<file path="src/rtl/rtc_bus_secuenciador_if.sv">
// Purpose: request side and RTC pad side of the multiplexed-bus sequencer.
// Latency: none; this file only bundles the signals.
// Backpressure: ocupado high means a new start is dropped, not queued.
interface rtc_bus_secuenciador_if #(
  parameter int W_AD = 8
);
  logic            fin_ciclo;
  logic            start;
  logic            rw;
  logic [W_AD-1:0] direccion;
  logic [W_AD-1:0] dato_wr;
  logic [W_AD-1:0] ad_in;
  logic [W_AD-1:0] ad_out;
  logic            ad_oe;
  logic            cs_n;
  logic            rd_n;
  logic            wr_n;
  logic            ad_sel;
  logic [W_AD-1:0] dato_rd;
  logic            ocupado;
  logic            listo;

  // Requester plus pad model: drives requests and slot ticks, observes the bus.
  modport master (
    output fin_ciclo, start, rw, direccion, dato_wr, ad_in,
    input  ad_out, ad_oe, cs_n, rd_n, wr_n, ad_sel, dato_rd, ocupado, listo
  );

  // Sequencer side.
  modport slave (
    input  fin_ciclo, start, rw, direccion, dato_wr, ad_in,
    output ad_out, ad_oe, cs_n, rd_n, wr_n, ad_sel, dato_rd, ocupado, listo
  );
endinterface

</file>
<file path="src/rtl/rtc_bus_secuenciador.sv">
// Purpose: one address+data transaction on the RTC multiplexed bus per start.
// Latency: 2*N_STROBE+4 slots plus 2 clks from start to listo; all outputs registered.
// Backpressure: start is dropped while a transaction is in flight; no fin_ciclo means no progress.
module rtc_bus_secuenciador #(
  parameter int W_AD     = 8,
  parameter int N_STROBE = 2
) (
  input  logic                  clk,
  input  logic                  reset,
  rtc_bus_secuenciador_if.slave bus
);

  typedef enum logic [2:0] {
    IDLE, DIR_SETUP, DIR_STROBE, DIR_HOLD, DAT_SETUP, DAT_STROBE, DAT_HOLD, FIN
  } estado_t;

  localparam logic [3:0] CNT_ULT = 4'(N_STROBE - 1);

  estado_t         estado, estado_sig;
  logic [3:0]      cnt, cnt_sig;
  logic            ultimo;
  logic            rw_q, rw_sig;
  logic [W_AD-1:0] dir_q, dir_sig;
  logic [W_AD-1:0] dw_q, dw_sig;
  logic [W_AD-1:0] dato_rd_sig;
  logic [W_AD-1:0] ad_out_sig;
  logic            ad_oe_sig, cs_n_sig, rd_n_sig, wr_n_sig, ad_sel_sig, ocupado_sig, listo_sig;

  // State, strobe slot counter and captured request; reset aborts any transaction.
  always_ff @(posedge clk) begin
    if (!reset) begin
      estado <= IDLE;
      cnt    <= '0;
      rw_q   <= 1'b0;
      dir_q  <= '0;
      dw_q   <= '0;
    end else begin
      estado <= estado_sig;
      cnt    <= cnt_sig;
      rw_q   <= rw_sig;
      dir_q  <= dir_sig;
      dw_q   <= dw_sig;
    end
  end

  // Next state, then the bus pattern of the state being entered so outputs line up with it.
  always_comb begin
    estado_sig  = estado;
    cnt_sig     = cnt;
    rw_sig      = rw_q;
    dir_sig     = dir_q;
    dw_sig      = dw_q;
    dato_rd_sig = bus.dato_rd;
    ultimo      = (cnt == CNT_ULT);

    case (estado)
      IDLE: begin
        // fin_ciclo is irrelevant here; a start always wins.
        if (bus.start) begin
          estado_sig = DIR_SETUP;
          rw_sig     = bus.rw;
          dir_sig    = bus.direccion;
          dw_sig     = bus.dato_wr;
        end
      end
      DIR_SETUP:  if (bus.fin_ciclo) estado_sig = DIR_STROBE;
      DIR_STROBE: begin
        if (bus.fin_ciclo) begin
          if (ultimo) estado_sig = DIR_HOLD;
          else        cnt_sig    = cnt + 4'd1;
        end
      end
      DIR_HOLD:   if (bus.fin_ciclo) estado_sig = DAT_SETUP;
      DAT_SETUP:  if (bus.fin_ciclo) estado_sig = DAT_STROBE;
      DAT_STROBE: begin
        if (bus.fin_ciclo) begin
          if (ultimo) begin
            estado_sig = DAT_HOLD;
            // Sample the pad at the very end of the read strobe.
            if (rw_q) dato_rd_sig = bus.ad_in;
          end else begin
            cnt_sig = cnt + 4'd1;
          end
        end
      end
      DAT_HOLD:   if (bus.fin_ciclo) estado_sig = FIN;
      FIN:        estado_sig = IDLE;
      default:    estado_sig = IDLE;
    endcase

    // Every state change restarts the slot count, so each strobe state begins at zero.
    if (estado_sig != estado) cnt_sig = '0;

    ad_out_sig  = '0;
    ad_oe_sig   = 1'b0;
    cs_n_sig    = 1'b1;
    rd_n_sig    = 1'b1;
    wr_n_sig    = 1'b1;
    ad_sel_sig  = 1'b0;
    ocupado_sig = 1'b0;
    listo_sig   = 1'b0;

    case (estado_sig)
      DIR_SETUP, DIR_STROBE, DIR_HOLD: begin
        cs_n_sig    = 1'b0;
        ocupado_sig = 1'b1;
        ad_oe_sig   = 1'b1;
        ad_out_sig  = dir_sig;
        // The address is always latched by the chip with a write strobe.
        wr_n_sig    = (estado_sig != DIR_STROBE);
      end
      DAT_SETUP, DAT_STROBE, DAT_HOLD: begin
        cs_n_sig    = 1'b0;
        ocupado_sig = 1'b1;
        ad_sel_sig  = 1'b1;
        if (rw_sig) begin
          // Release the bus for the whole read data phase so the chip can drive it.
          rd_n_sig = (estado_sig != DAT_STROBE);
        end else begin
          ad_oe_sig  = 1'b1;
          ad_out_sig = dw_sig;
          wr_n_sig   = (estado_sig != DAT_STROBE);
        end
      end
      FIN:     listo_sig = 1'b1;
      default: ;
    endcase
  end

  // Output registers.
  always_ff @(posedge clk) begin
    if (!reset) begin
      bus.ad_out  <= '0;
      bus.ad_oe   <= 1'b0;
      bus.cs_n    <= 1'b1;
      bus.rd_n    <= 1'b1;
      bus.wr_n    <= 1'b1;
      bus.ad_sel  <= 1'b0;
      bus.dato_rd <= '0;
      bus.ocupado <= 1'b0;
      bus.listo   <= 1'b0;
    end else begin
      bus.ad_out  <= ad_out_sig;
      bus.ad_oe   <= ad_oe_sig;
      bus.cs_n    <= cs_n_sig;
      bus.rd_n    <= rd_n_sig;
      bus.wr_n    <= wr_n_sig;
      bus.ad_sel  <= ad_sel_sig;
      bus.dato_rd <= dato_rd_sig;
      bus.ocupado <= ocupado_sig;
      bus.listo   <= listo_sig;
    end
  end

endmodule

</file>
<file path="src/flat_wrapper.sv">
// flat-port wrapper written by rule: the top's interface ports become plain ports
module rtc_bus_secuenciador_flat 
#(
  parameter int W_AD     = 8,
  parameter int N_STROBE = 2
)
  (clk, reset, bus_fin_ciclo, bus_start, bus_rw, bus_direccion, bus_dato_wr, bus_ad_in, bus_ad_out, bus_ad_oe, bus_cs_n, bus_rd_n, bus_wr_n, bus_ad_sel, bus_dato_rd, bus_ocupado, bus_listo);
  rtc_bus_secuenciador_if #(.W_AD(W_AD)) bus_i ();
  input  logic clk;
  input  logic reset;
  input wire logic [$bits(bus_i.fin_ciclo)-1:0] bus_fin_ciclo;
  input wire logic [$bits(bus_i.start)-1:0] bus_start;
  input wire logic [$bits(bus_i.rw)-1:0] bus_rw;
  input wire logic [$bits(bus_i.direccion)-1:0] bus_direccion;
  input wire logic [$bits(bus_i.dato_wr)-1:0] bus_dato_wr;
  input wire logic [$bits(bus_i.ad_in)-1:0] bus_ad_in;
  output wire logic [$bits(bus_i.ad_out)-1:0] bus_ad_out;
  output wire logic [$bits(bus_i.ad_oe)-1:0] bus_ad_oe;
  output wire logic [$bits(bus_i.cs_n)-1:0] bus_cs_n;
  output wire logic [$bits(bus_i.rd_n)-1:0] bus_rd_n;
  output wire logic [$bits(bus_i.wr_n)-1:0] bus_wr_n;
  output wire logic [$bits(bus_i.ad_sel)-1:0] bus_ad_sel;
  output wire logic [$bits(bus_i.dato_rd)-1:0] bus_dato_rd;
  output wire logic [$bits(bus_i.ocupado)-1:0] bus_ocupado;
  output wire logic [$bits(bus_i.listo)-1:0] bus_listo;
  assign bus_i.fin_ciclo = bus_fin_ciclo;
  assign bus_i.start = bus_start;
  assign bus_i.rw = bus_rw;
  assign bus_i.direccion = bus_direccion;
  assign bus_i.dato_wr = bus_dato_wr;
  assign bus_i.ad_in = bus_ad_in;
  assign bus_ad_out = bus_i.ad_out;
  assign bus_ad_oe = bus_i.ad_oe;
  assign bus_cs_n = bus_i.cs_n;
  assign bus_rd_n = bus_i.rd_n;
  assign bus_wr_n = bus_i.wr_n;
  assign bus_ad_sel = bus_i.ad_sel;
  assign bus_dato_rd = bus_i.dato_rd;
  assign bus_ocupado = bus_i.ocupado;
  assign bus_listo = bus_i.listo;
  rtc_bus_secuenciador #(.W_AD(W_AD), .N_STROBE(N_STROBE)) u_core (.clk(clk), .reset(reset), .bus(bus_i));
endmodule
</file>
<file path="config.mk">
export PLATFORM = ihp-sg13g2
export DESIGN_NAME = rtc_bus_secuenciador_flat
export DESIGN_NICKNAME = d
export VERILOG_FILES = /design/src/rtl/rtc_bus_secuenciador_if.sv /design/src/rtl/rtc_bus_secuenciador.sv /design/src/flat_wrapper.sv
export SDC_FILE = /design/constraint.sdc
export NUM_CORES = 1
export LEC_CHECK = 0
export ABC_AREA = 1
export ABC_CLOCK_PERIOD_IN_PS = 1600
export BUFFER_PORTS_ARGS = -buffer_cell sg13g2_buf_2
export CORE_MARGIN = 24
export CORE_UTILIZATION = 45
export CTS_BUF_LIST = sg13g2_buf_4 sg13g2_buf_8
export DETAILED_ROUTE_END_ITERATION = 10
export PLACE_DENSITY = 0.79
export SETUP_SLACK_MARGIN = 0.02
export SLEW_MARGIN = 20
export SYNTH_ARGS = -nofsm -noshare
export SYNTH_HDL_FRONTEND = slang
export SYNTH_SLANG_ARGS = --single-unit
</file>
<file path="constraint.sdc">
create_clock -name clk -period 1.6 [get_ports clk]
set_input_delay 0.32 -clock clk [delete_from_list [all_inputs] [get_ports clk]]
set_output_delay 0.32 -clock clk [all_outputs]
set_load 0.02 [all_outputs]
</file>
==> results of run 1 <==
routing by layer:
layer,GRT usage,up-vias
Metal2,0.138,802
Metal5,0,-
Metal3,0.0724,46
Metal4,0,0
Metal1,-,1043
worst max-delay path by stage:
stage	from	endpoint	slack, ns	depth (start not counted)
4_1_cts	u_core.estado[1]$_SDFF_PN0_	u_core.bus.ad_out[2]$_SDFF_PN0_	0.17	12
5_1_grt	u_core.estado[0]$_SDFF_PN0_	u_core.bus.ad_out[2]$_SDFF_PN0_	0.01	13
6_report	u_core.estado[0]$_SDFF_PN0_	u_core.bus.ad_out[2]$_SDFF_PN0_	0.17	12
2_1_floorplan	bus_start	u_core.bus.ad_out[0]$_SDFF_PN0_	0.43	12
3_5_place_dp	bus_fin_ciclo	u_core.bus.ad_out[2]$_SDFF_PN0_	0.11	11
3_3_place_gp	bus_fin_ciclo	u_core.bus.ad_out[2]$_SDFF_PN0_	0.20	11
registers in the layout, summed over array words and instances (netlist names), 3 cells and up:
signal	cells
u_core.dir_q	8
u_core.dw_q	8
u_core.cnt	4
u_core.bus.ad_out	8
u_core.estado	3
u_core.bus.dato_rd	8
cell families (layout without fill, tap and decap cells):
logic type | count (synthesis) | after routing | synth area share
AND/OR/NAND/NOR | 112 | 112 | 0.231
AO/OA/AOI/OAI | 52 | 52 | 0.119
buffers and inverters | 48 | 117 | 0.0699
flip-flops | 47 | 47 | 0.572
XOR/XNOR | 2 | 2 | 0.00721
other | 1 | 47 | 0.00180
worst max-delay path, cell delays in order, from the launching register on:
cell      delay [ns]
dfrbpq_1        0.24
nand2_1         0.10
nor2_1          0.09
inv_1           0.05
o21ai_1         0.14
inv_1           0.12
nand2_1         0.06
nand2_1         0.08
nor2_2          0.10
nand2_1         0.07
nand2_2         0.07
buf_1           0.12
a21oi_1         0.05
power groups by stage:
stage                     clock (mW)  combinational (mW)  sequential (mW)
final                          0.452               0.299             1.69
after global routing           0.511               0.344             1.70
after global placement             0               0.293             1.71
after CTS                      0.469               0.299             1.69
after detailed placement           0               0.297             1.71
after floorplan                    0               0.181             1.73
layout by cell type, fill, tap and decap left out, types with 2 or more instances in the layout:
cell type	n
nor3_1	4
buf_4	9
buf_2	53
buf_1	14
o21ai_1	29
nor2_1	35
nor2b_1	2
tiehi	47
nand3_1	11
nand2b_1	18
nand2_1	30
xor2_1	2
dfrbpq_2	2
nor2_2	4
dfrbpq_1	45
inv_2	3
inv_1	38
nand2_2	3
a21oi_1	22
nor4_1	2
what timing repair did:
item	CTS	global route
resized for setup	0	2
setup buffers	0	0
endpoints found under the setup margin	0	1
per-stage QoR:
stage	area [um2]	instances	power, mW	utilization	worst slack [ns]
after floorplan	4360	308	1.91	-	0.427
after global routing	5020	377	2.55	0.586	0.0149
final	5020	377	2.45	0.586	0.167
after detailed placement	4880	367	2.01	0.569	0.107
after global placement	4880	367	2.01	0.569	0.201
after CTS	5020	377	2.46	0.585	0.169
final cells by class:
class | count | area share
flip-flops and latches | 47 | 0.459
clock inverters | 1 | 0.00108
inverters | 40 | 0.0444
repair buffers | 67 | 0.116
clock buffers | 9 | 0.0260
tie cells | 47 | 0.0679
multi-input cells | 166 | 0.286
==> run_results.csv, run 1 <==
group,metric,value,unit
detailed_routing,wire_per_inst,19.3,um
power,switching_share,0.183,
cts,cts-root-buf,"buf_4",
final_layout,layout-drive-gt1-share,0.204,
cts,cts_hold_buffers,0,
final_layout,fillers,476,
logic_synthesis,synth_area_per_cell,15.4,um2
die,dieArea,20300,um2
cts,htreeDepth,3,
sta,period_share,0.896,
logic_synthesis,synthFlopType,"dfrbpq_1",
logic_synthesis,synth_area_leaders,"dfrbpq_1 57%, o21ai_1 6.5%, nor2_1 6.3%, nand2_1 5.4%, inv_1 5.0%",
die,initial_core_util,0.469,
sta,hold_viol_final,0,
logic_synthesis,synthDistinctLibCells,21,
final_layout,area_growth,24.8,%
grt,antenna_found_initial,0,
setup_path,required,1.70,ns
detailed_routing,highest_layer,"Metal4",
detailed_routing,wl_metal2,4120,um
detailed_routing,wl_metal3,2970,um
detailed_routing,firstDrtPassIters,4,
detailed_routing,wl,7270,um
setup_path,startpoint_type,"register",
die,core_area,8580,um2
power,peakVddDrop,0.00859,V
sta,maxSlewHeadroom,0.915,
detailed_routing,metal4WireLength,188,um
logic_synthesis,ys_seq_area_frac,0.572,
setup_path,reg2reg_setup_slack,0.17,ns
die,taps,0,
detailed_routing,drc,0,
setup_path,r2r_start,"u_core.estado[0]$_SDFF_PN0_",
min_path,min_to,"u_core.bus.dato_rd[6]$_SDFFE_PN0P_",
detailed_routing,detail_route.iter0.violations,108,
sta,whs,0.289,ns
sta,drv_fanout,0,
setup_path,cp_data_arrival_time,1.54,ns
detailed_routing,vias,1891,
flow_run,maxCapViolCount,0,
grt,grt_max_degree,9,
sta,setup_viol_count_final,0,
power,intPower,2.00,mW
sta,setup_tns,0,ns
cts,clk_latency,0.22,ns
logic_synthesis,syn-cell-area,4030,um2
sta,period_minus_slack,1.43,ns
setup_path,end_kind,"register",
place,dp_hpwl,5940,um
cts,clk_pin_slew,0.05,ns
setup_path,r2r-end,"u_core.bus.ad_out[2]$_SDFF_PN0_",
place,io_buffers,51,
logic_synthesis,netlist_instances,262,
status,outcome,"complete, no violations",
sta,fmax,698,MHz
cts,clock-sinks,47,
die,fp-row-count,24,
power,p_switching,0.449,mW
final_layout,multiInputGateArea,1440,um2
logic_synthesis,yosysTopAreaCell,"dfrbpq_1",
setup_path,path_class,"register to register",
grt,grt_pass1_vias,1860,
power,pwr-share-clk,0.185,
detailed_routing,avgViaCountPerCell,5.02,
final_layout,nets,407,
die,die_w,143,um
min_path,hold_start,"u_core.bus.dato_rd[6]$_SDFFE_PN0P_",
logic_synthesis,yosys_register_bits,47,
grt,grt_pass1_wl,11300,um
grt,track_usage,0.0506,
setup_path,crit_fanout,6,
die,ioPinCount,52,
logic_synthesis,yosysTopAreaCellShare,0.572,
sta,report.final.slew_viol_count,0,
power,combPwrFrac,0.122,
final_layout,seqCellArea,2310,um2
power,power.leakage,243,nW
logic_synthesis,synth.most_common_cell,"dfrbpq_1",
die,die_h,143,um
place,gp_congestion,0.489,
sta,rsz0062_at_grt,"no",
setup_path,reg2reg_depth,12,
cts,cts_buffers,9,
sta,worst_pin_slew,0.213,ns
power,sequentialPowerShare,0.693,
final_layout,diodes,0,
min_path,hold_class,"register to register",
grt,grt-ovfl-total,0,
cts,cts_tree,"done",
logic_synthesis,ys_warn_count,1,
sta,clock_skew,0.00629,ns
cts,max-clock-path-buffers,2,
logic_synthesis,synth.top_cells.by_count,"47 x dfrbpq_1, 37 x inv_1, 35 x nor2_1, 30 x nand2_1, 29 x o21ai_1",
min_path,min_path_cells,2,
detailed_routing,postRouteAntennaNets,0,
power,p_per_area,487,nW/um2
Note: power is estimated with default switching activity, not from simulation.
==> run 2: changes to the inputs <==
ABC_CLOCK_PERIOD_IN_PS = 1300   (was 1600)
MAX_ROUTING_LAYER = Metal4   (was unset)
PLACE_DENSITY = 0.82   (was 0.79)
clock period = 1.3 ns   (was 1.6 ns; I/O delays follow)
==> run 2 against run 1 <==
Effect of this change: maximum frequency grew 12%; sequential share of layout area shrank 1.8 points; highest routed layer unchanged; critical endpoint is now u_core.bus.ad_out[6]$_SDFF_PN0_; total power grew 24%; final cell count grew 3.4%; sequential power grew 24%.
==> run_results.csv, run 2 (synthesis gave the netlist of run 1 again) <==
group,metric,value,unit
setup_path,path_class,"register to register",
die,fp-row-count,24,
cts,clk_pin_slew,0.05,ns
sta,timing.final.ws_setup,0.0192,ns
final_layout,diodes,0,
final_layout,layout_common_cells,"55 x buf_2, 47 x tiehi, 42 x dfrbpq_1",
die,initial_core_util,0.469,
die,dieArea,20300,um2
setup_path,cp_cell_sequence,"nand2_1 -> nor2_1 -> inv_1 -> o21ai_1 -> buf_1 -> nand3_1 -> nand2_2 -> buf_4 -> nand3_1 -> a21oi_2",
sta,report.final.slew_viol_count,0,
grt,grt_pass1_vias,1973,
final_layout,nets,420,
sta,clock_skew,0.00437,ns
cts,cts-root-buf,"buf_4",
place,dp_hpwl,5970,um
flow_run,maxCapViolCount,0,
setup_path,crit_fanout,8,
place,place_inst,372,
die,taps,0,
sta,period_minus_slack,1.28,ns
grt,grt-ovfl-total,0,
setup_path,r2r_start,"u_core.estado[0]$_SDFF_PN0_",
setup_path,cpPeakStageDelay,0.22,ns
setup_path,cp_data_arrival_time,1.38,ns
setup_path,path_common_cell,"nand3_1",
place,gp_congestion,0.618,
final_layout,stdcell_count,390,
setup_path,end_kind,"register",
setup_path,crit_start,"u_core.estado[0]$_SDFF_PN0_",
place,io_buffers,51,
power,peakVddDrop,0.00459,V
cts,cts_hold_buffers,0,
min_path,hold_start,"bus_ad_in[5]",
sta,setup_viol_count_final,0,
detailed_routing,firstDrtPassIters,4,
sta,maxSlewHeadroom,0.918,
sta,worst_pin_slew,0.206,ns
detailed_routing,postRouteAntennaNets,0,
grt,track_usage,0.0713,
die,ioPinCount,52,
die,core_area,8580,um2
detailed_routing,vias,1935,
final_layout,layout-drive-gt1-share,0.269,
cts,clk_latency,0.22,ns
cts,cts_tree,"done",
sta,drv_fanout,0,
power,fin_total_pwr,3.05,mW
cts,max-clock-path-buffers,2,
grt,grt_pass1_wl,11500,um
die,die_h,143,um
power,p_per_area,581,nW/um2
sta,whs,0.242,ns
status,outcome,"complete, no violations",
min_path,hold_class,"primary input to register",
sta,fmax,781,MHz
grt,antenna_found_initial,0,
grt,grt_max_degree,9,
sta,period_share,0.985,
setup_path,cpMaxStageDelayCell,"dfrbpq_2",
final_layout,final_core_util,0.611,
cts,htreeDepth,3,
setup_path,reg2reg_setup_slack,0.02,ns
detailed_routing,avgViaCountPerCell,4.96,
final_layout,area_growth,30.3,%
cts,cts_buffers,9,
setup_path,startpoint_type,"register",
die,die_w,143,um
detailed_routing,drc,0,
power,power.leakage,234,nW
cts,clock-sinks,47,
sta,hold_viol_final,0,
detailed_routing,wl,7420,um
final_layout,final_common_cell,"buf_2",
sta,rsz0062_at_grt,"yes",
detailed_routing,wire_per_inst,19.0,um
place,pre_cts_slack,-0.0411,ns
setup_path,required,1.40,ns
detailed_routing,detail_route.iter0.violations,125,
final_layout,fillers,456,
## run 2: cell types whose count changed in the layout (fill, tap and decap cells not counted), moves of 3 or more
cell,change
nor2_2,+4
inv_1,-3
nand2_1,-5
dfrbpq_1,-3
nand2_2,+5
buf_1,+8
dfrbpq_2,+3
a21oi_1,-7
a21oi_2,+7
nor2_1,-4
## run 2: final cells by class
type | instances | area, um2 | area share
flip-flops and latches | 47 | 2310 | 0.441
multi-input cells | 166 | 1510 | 0.288
repair buffers | 80 | 711 | 0.136
tie cells | 47 | 341 | 0.0650
inverters | 40 | 232 | 0.0443
clock buffers | 9 | 131 | 0.0249
clock inverters | 1 | 5.44 | 0.00104
## run 2: worst paths after layout
path | to | cells after the start
max | u_core.bus.ad_out[6]$_SDFF_PN0_ | 10
min | u_core.bus.dato_rd[5]$_SDFFE_PN0P_ | 3
max reg2reg | u_core.bus.ad_out[6]$_SDFF_PN0_ | 10
min reg2reg | u_core.bus.dato_rd[4]$_SDFFE_PN0P_ | 2
## run 2: worst max-delay path: cells and delay by family (launching register included)
kind                   cells  cell delay (ns)
DFF                        1             0.22
AOI/OAI and AO/OA          2             0.21
and+or+nand+nor            5             0.45
buffers and inverters      3             0.28
## run 2: per-layer routing
metal | wire length, um | GRT usage | share of wire | vias up
Metal1 | - | - | - | 1069
Metal2 | 4100 | 0.133 | 0.55 | 838
Metal3 | 3120 | 0.0770 | 0.42 | 28
Metal4 | 200 | 0.00208 | 0.027 | 0
Metal5 | 0 | - | 0 | -
## run 2: where the power goes
group          total [mW]  internal, mW  switching, mW
Clock               0.558         0.257          0.301
Sequential           2.09          2.07         0.0201
Combinational       0.399         0.151          0.248
Total                3.05          2.48          0.569
## run 2: metrics by stage
step	instance area, um2	setup TNS, ns
4_1_cts	5100	0
6_report	5250	0
5_1_grt	5250	-0.825
3_5_place_dp	4940	-0.255
3_3_place_gp	4940	0
2_1_floorplan	4360	0
## run 2: what timing repair did
item                       CTS  global route
setup endpoints to repair    8            17
resized for setup            3            25
setup buffers                1             7
pin swaps                    1             9
==> run 3: changes to the inputs <==
GPL_TIMING_DRIVEN = 0   (was unset)
SLEW_MARGIN = unset   (was 20)
==> run 3 against run 2 <==
Effect of this change: the run now ends with negative setup slack unresolved; via count up 6.7%; die area is the same; total power increased by 2.0%; global-route usage increased by 0.47 points; flip-flop and latch count unchanged; clock-buffer cell count did not move; register-to-register slack got worse by 0.05 ns; combinational power up 14%; critical path type unchanged; largest power group unchanged; highest routed layer unchanged.
==> run_results.csv, run 3 (synthesis gave the netlist of run 1 again) <==
group,metric,value,unit
status,outcome,"finished with violations",
status,violations,"negative setup slack",
detailed_routing,wl_metal3,3320,um
setup_path,cp_cell_sequence,"inv_4 -> nor2_2 -> nand3_1 -> buf_4 -> o21ai_1 -> buf_1 -> inv_2 -> buf_1 -> nand3_1 -> nand2_2 -> buf_8 -> a21oi_2 -> nand2_2",
sta,setup_viol_count_final,9,
min_path,min_to,"u_core.bus.dato_rd[3]$_SDFFE_PN0P_",
sta,clock_skew,0.00742,ns
detailed_routing,wire_per_inst,21.4,um
sta,timing.final.ws_setup,-0.0297,ns
place,io_buffers,50,
die,initial_core_util,0.469,
sta,period_share,1.02,
die,die_h,143,um
sta,report.final.slew_viol_count,0,
setup_path,crit_fanout,8,
detailed_routing,firstDrtPassIters,4,
power,power.leakage,228,nW
cts,clk_latency,0.23,ns
cts,cts-root-buf,"buf_4",
min_path,hold_start,"reset",
grt,grt_pass1_vias,2032,
detailed_routing,vias,2065,
detailed_routing,wl,8630,um
setup_path,end_kind,"register",
sta,fmax,752,MHz
detailed_routing,postRouteAntennaNets,0,
cts,max-clock-path-buffers,2,
sta,rsz0062_at_grt,"yes",
grt,antenna_found_initial,0,
detailed_routing,drc,0,
place,pre_cts_slack,-0.232,ns
final_layout,nets,433,
final_layout,final_core_util,0.635,
die,core_area,8580,um2
setup_path,reg2reg_setup_slack,-0.03,ns
setup_path,r2r-end,"u_core.bus.wr_n$_SDFF_PN1_",
final_layout,final_common_cell,"buf_2",
final_layout,diodes,0,
place,gp_congestion,0.612,
final_layout,layout_common_cells,"57 x buf_2, 47 x tiehi, 41 x dfrbpq_1",
grt,grt_pass1_wl,12300,um
final_layout,area_growth,35.2,%
cts,clk_pin_slew,0.05,ns
place,dp_hpwl,6210,um
power,p_per_area,571,nW/um2
setup_path,startpoint_type,"register",
min_path,min_path_cells,3,
grt,track_usage,0.0760,
detailed_routing,wl_metal2,4790,um
setup_path,cpMaxStageDelayCell,"dfrbpq_2",
setup_path,cp_data_arrival_time,1.45,ns
cts,cts_tree,"done",
setup_path,required,1.42,ns
die,ioPinCount,52,
grt,grt-ovfl-total,0,
flow_run,maxCapViolCount,0,
die,taps,0,
min_path,hold_class,"primary input to register",
sta,period_minus_slack,1.33,ns
sta,maxSlewHeadroom,0.902,
sta,drv_fanout,0,
setup_path,r2r_start,"u_core.cnt[0]$_SDFFE_PP0P_",
die,dieArea,20300,um2
grt,grt_max_degree,9,
setup_path,cpPeakStageDelay,0.21,ns
cts,clock-sinks,47,
place,placed_area,4890,um2
die,die_w,143,um
sta,worst_pin_slew,0.245,ns
detailed_routing,detail_route.iter0.violations,185,
sta,hold_viol_final,0,
final_layout,stdcell_area,5440,um2
final_layout,layout-drive-gt1-share,0.315,
detailed_routing,metal4WireLength,525,um
cts,cts_buffers,9,
die,fp-row-count,24,
setup_path,reg2reg_depth,13,
detailed_routing,avgViaCountPerCell,5.12,
cts,htreeDepth,3,
power,peakVddDrop,0.00479,V
setup_path,path_class,"register to register",
run 3: cell types whose count changed in the layout (fill, tap and decap cells not counted), sizes merged:
cell  previous run  this run
buf             89       102
run 3: metrics by stage:
| stage | power (mW) | TNS (ns) | std cells | hold WS, ns |
|---|---|---|---|---|
| floorplan | 2.35 | 0 | 308 | 0.302 |
| detailed placement | 2.48 | -2.59 | 368 | 0.280 |
| global route | 3.23 | -0.853 | 403 | 0.225 |
| finish | 3.11 | -0.165 | 403 | 0.231 |
| global placement | 2.46 | -1.21 | 358 | 0.274 |
| CTS | 3.05 | 0 | 384 | 0.225 |
run 3: area by class of cell:
cell class                 count  area [um2]
tie                           47         341
clock buffer                   9         131
timing repair buffer          85         766
clock inverter                 1        5.44
fill                         421        3140
multi-input combinational    166        1580
inverter                      40         247
sequential                    47        2310
buffer                         8        59.9
run 3: worst max-delay path, delay by kind of cell (launching register included):
kind / cells / cell delay (ns)
compound gates: 2 / 0.21
buf+inv: 6 / 0.47
flops: 1 / 0.21
simple gates: 5 / 0.31
run 3: worst max path at each step:
| stage | startpoint | to | slack, ns | cells after the start |
|---|---|---|---|---|
| after floorplan | u_core.estado[0]$_SDFF_PN0_ | u_core.cnt[3]$_SDFFE_PP0P_ | 0.15 | 11 |
| after global placement | bus_fin_ciclo | u_core.bus.ad_out[1]$_SDFF_PN0_ | -0.14 | 11 |
| after detailed placement | bus_fin_ciclo | u_core.bus.ad_out[1]$_SDFF_PN0_ | -0.23 | 12 |
| after CTS | u_core.estado[1]$_SDFF_PN0_ | u_core.bus.ad_out[1]$_SDFF_PN0_ | 0.008 | 9 |
| after global routing | u_core.cnt[0]$_SDFFE_PP0P_ | u_core.bus.wr_n$_SDFF_PN1_ | -0.09 | 13 |
| final | u_core.cnt[0]$_SDFFE_PP0P_ | u_core.bus.wr_n$_SDFF_PN1_ | -0.03 | 13 |
run 3: report_power, final:
part / internal [mW] / switching (mW)
Combinational: 0.175 / 0.279
Clock: 0.257 / 0.306
Sequential: 2.07 / 0.0221
Total: 2.50 / 0.607
run 3: repair_timing:
item	CTS	global route
pin swaps	4	14
setup buffers	6	19
hold buffers	0	0
gates resized for setup	12	50
gates cloned	0	0
endpoints found under the setup margin	18	24
run 3: routing by layer:
metal / GRT usage / vias to the layer above / part of all wire
Metal1: - / 1096 / -
Metal2: 0.147 / 888 / 0.55
Metal3: 0.0800 / 81 / 0.38
Metal4: 0 / 0 / 0.061
Metal5: - / - / 0
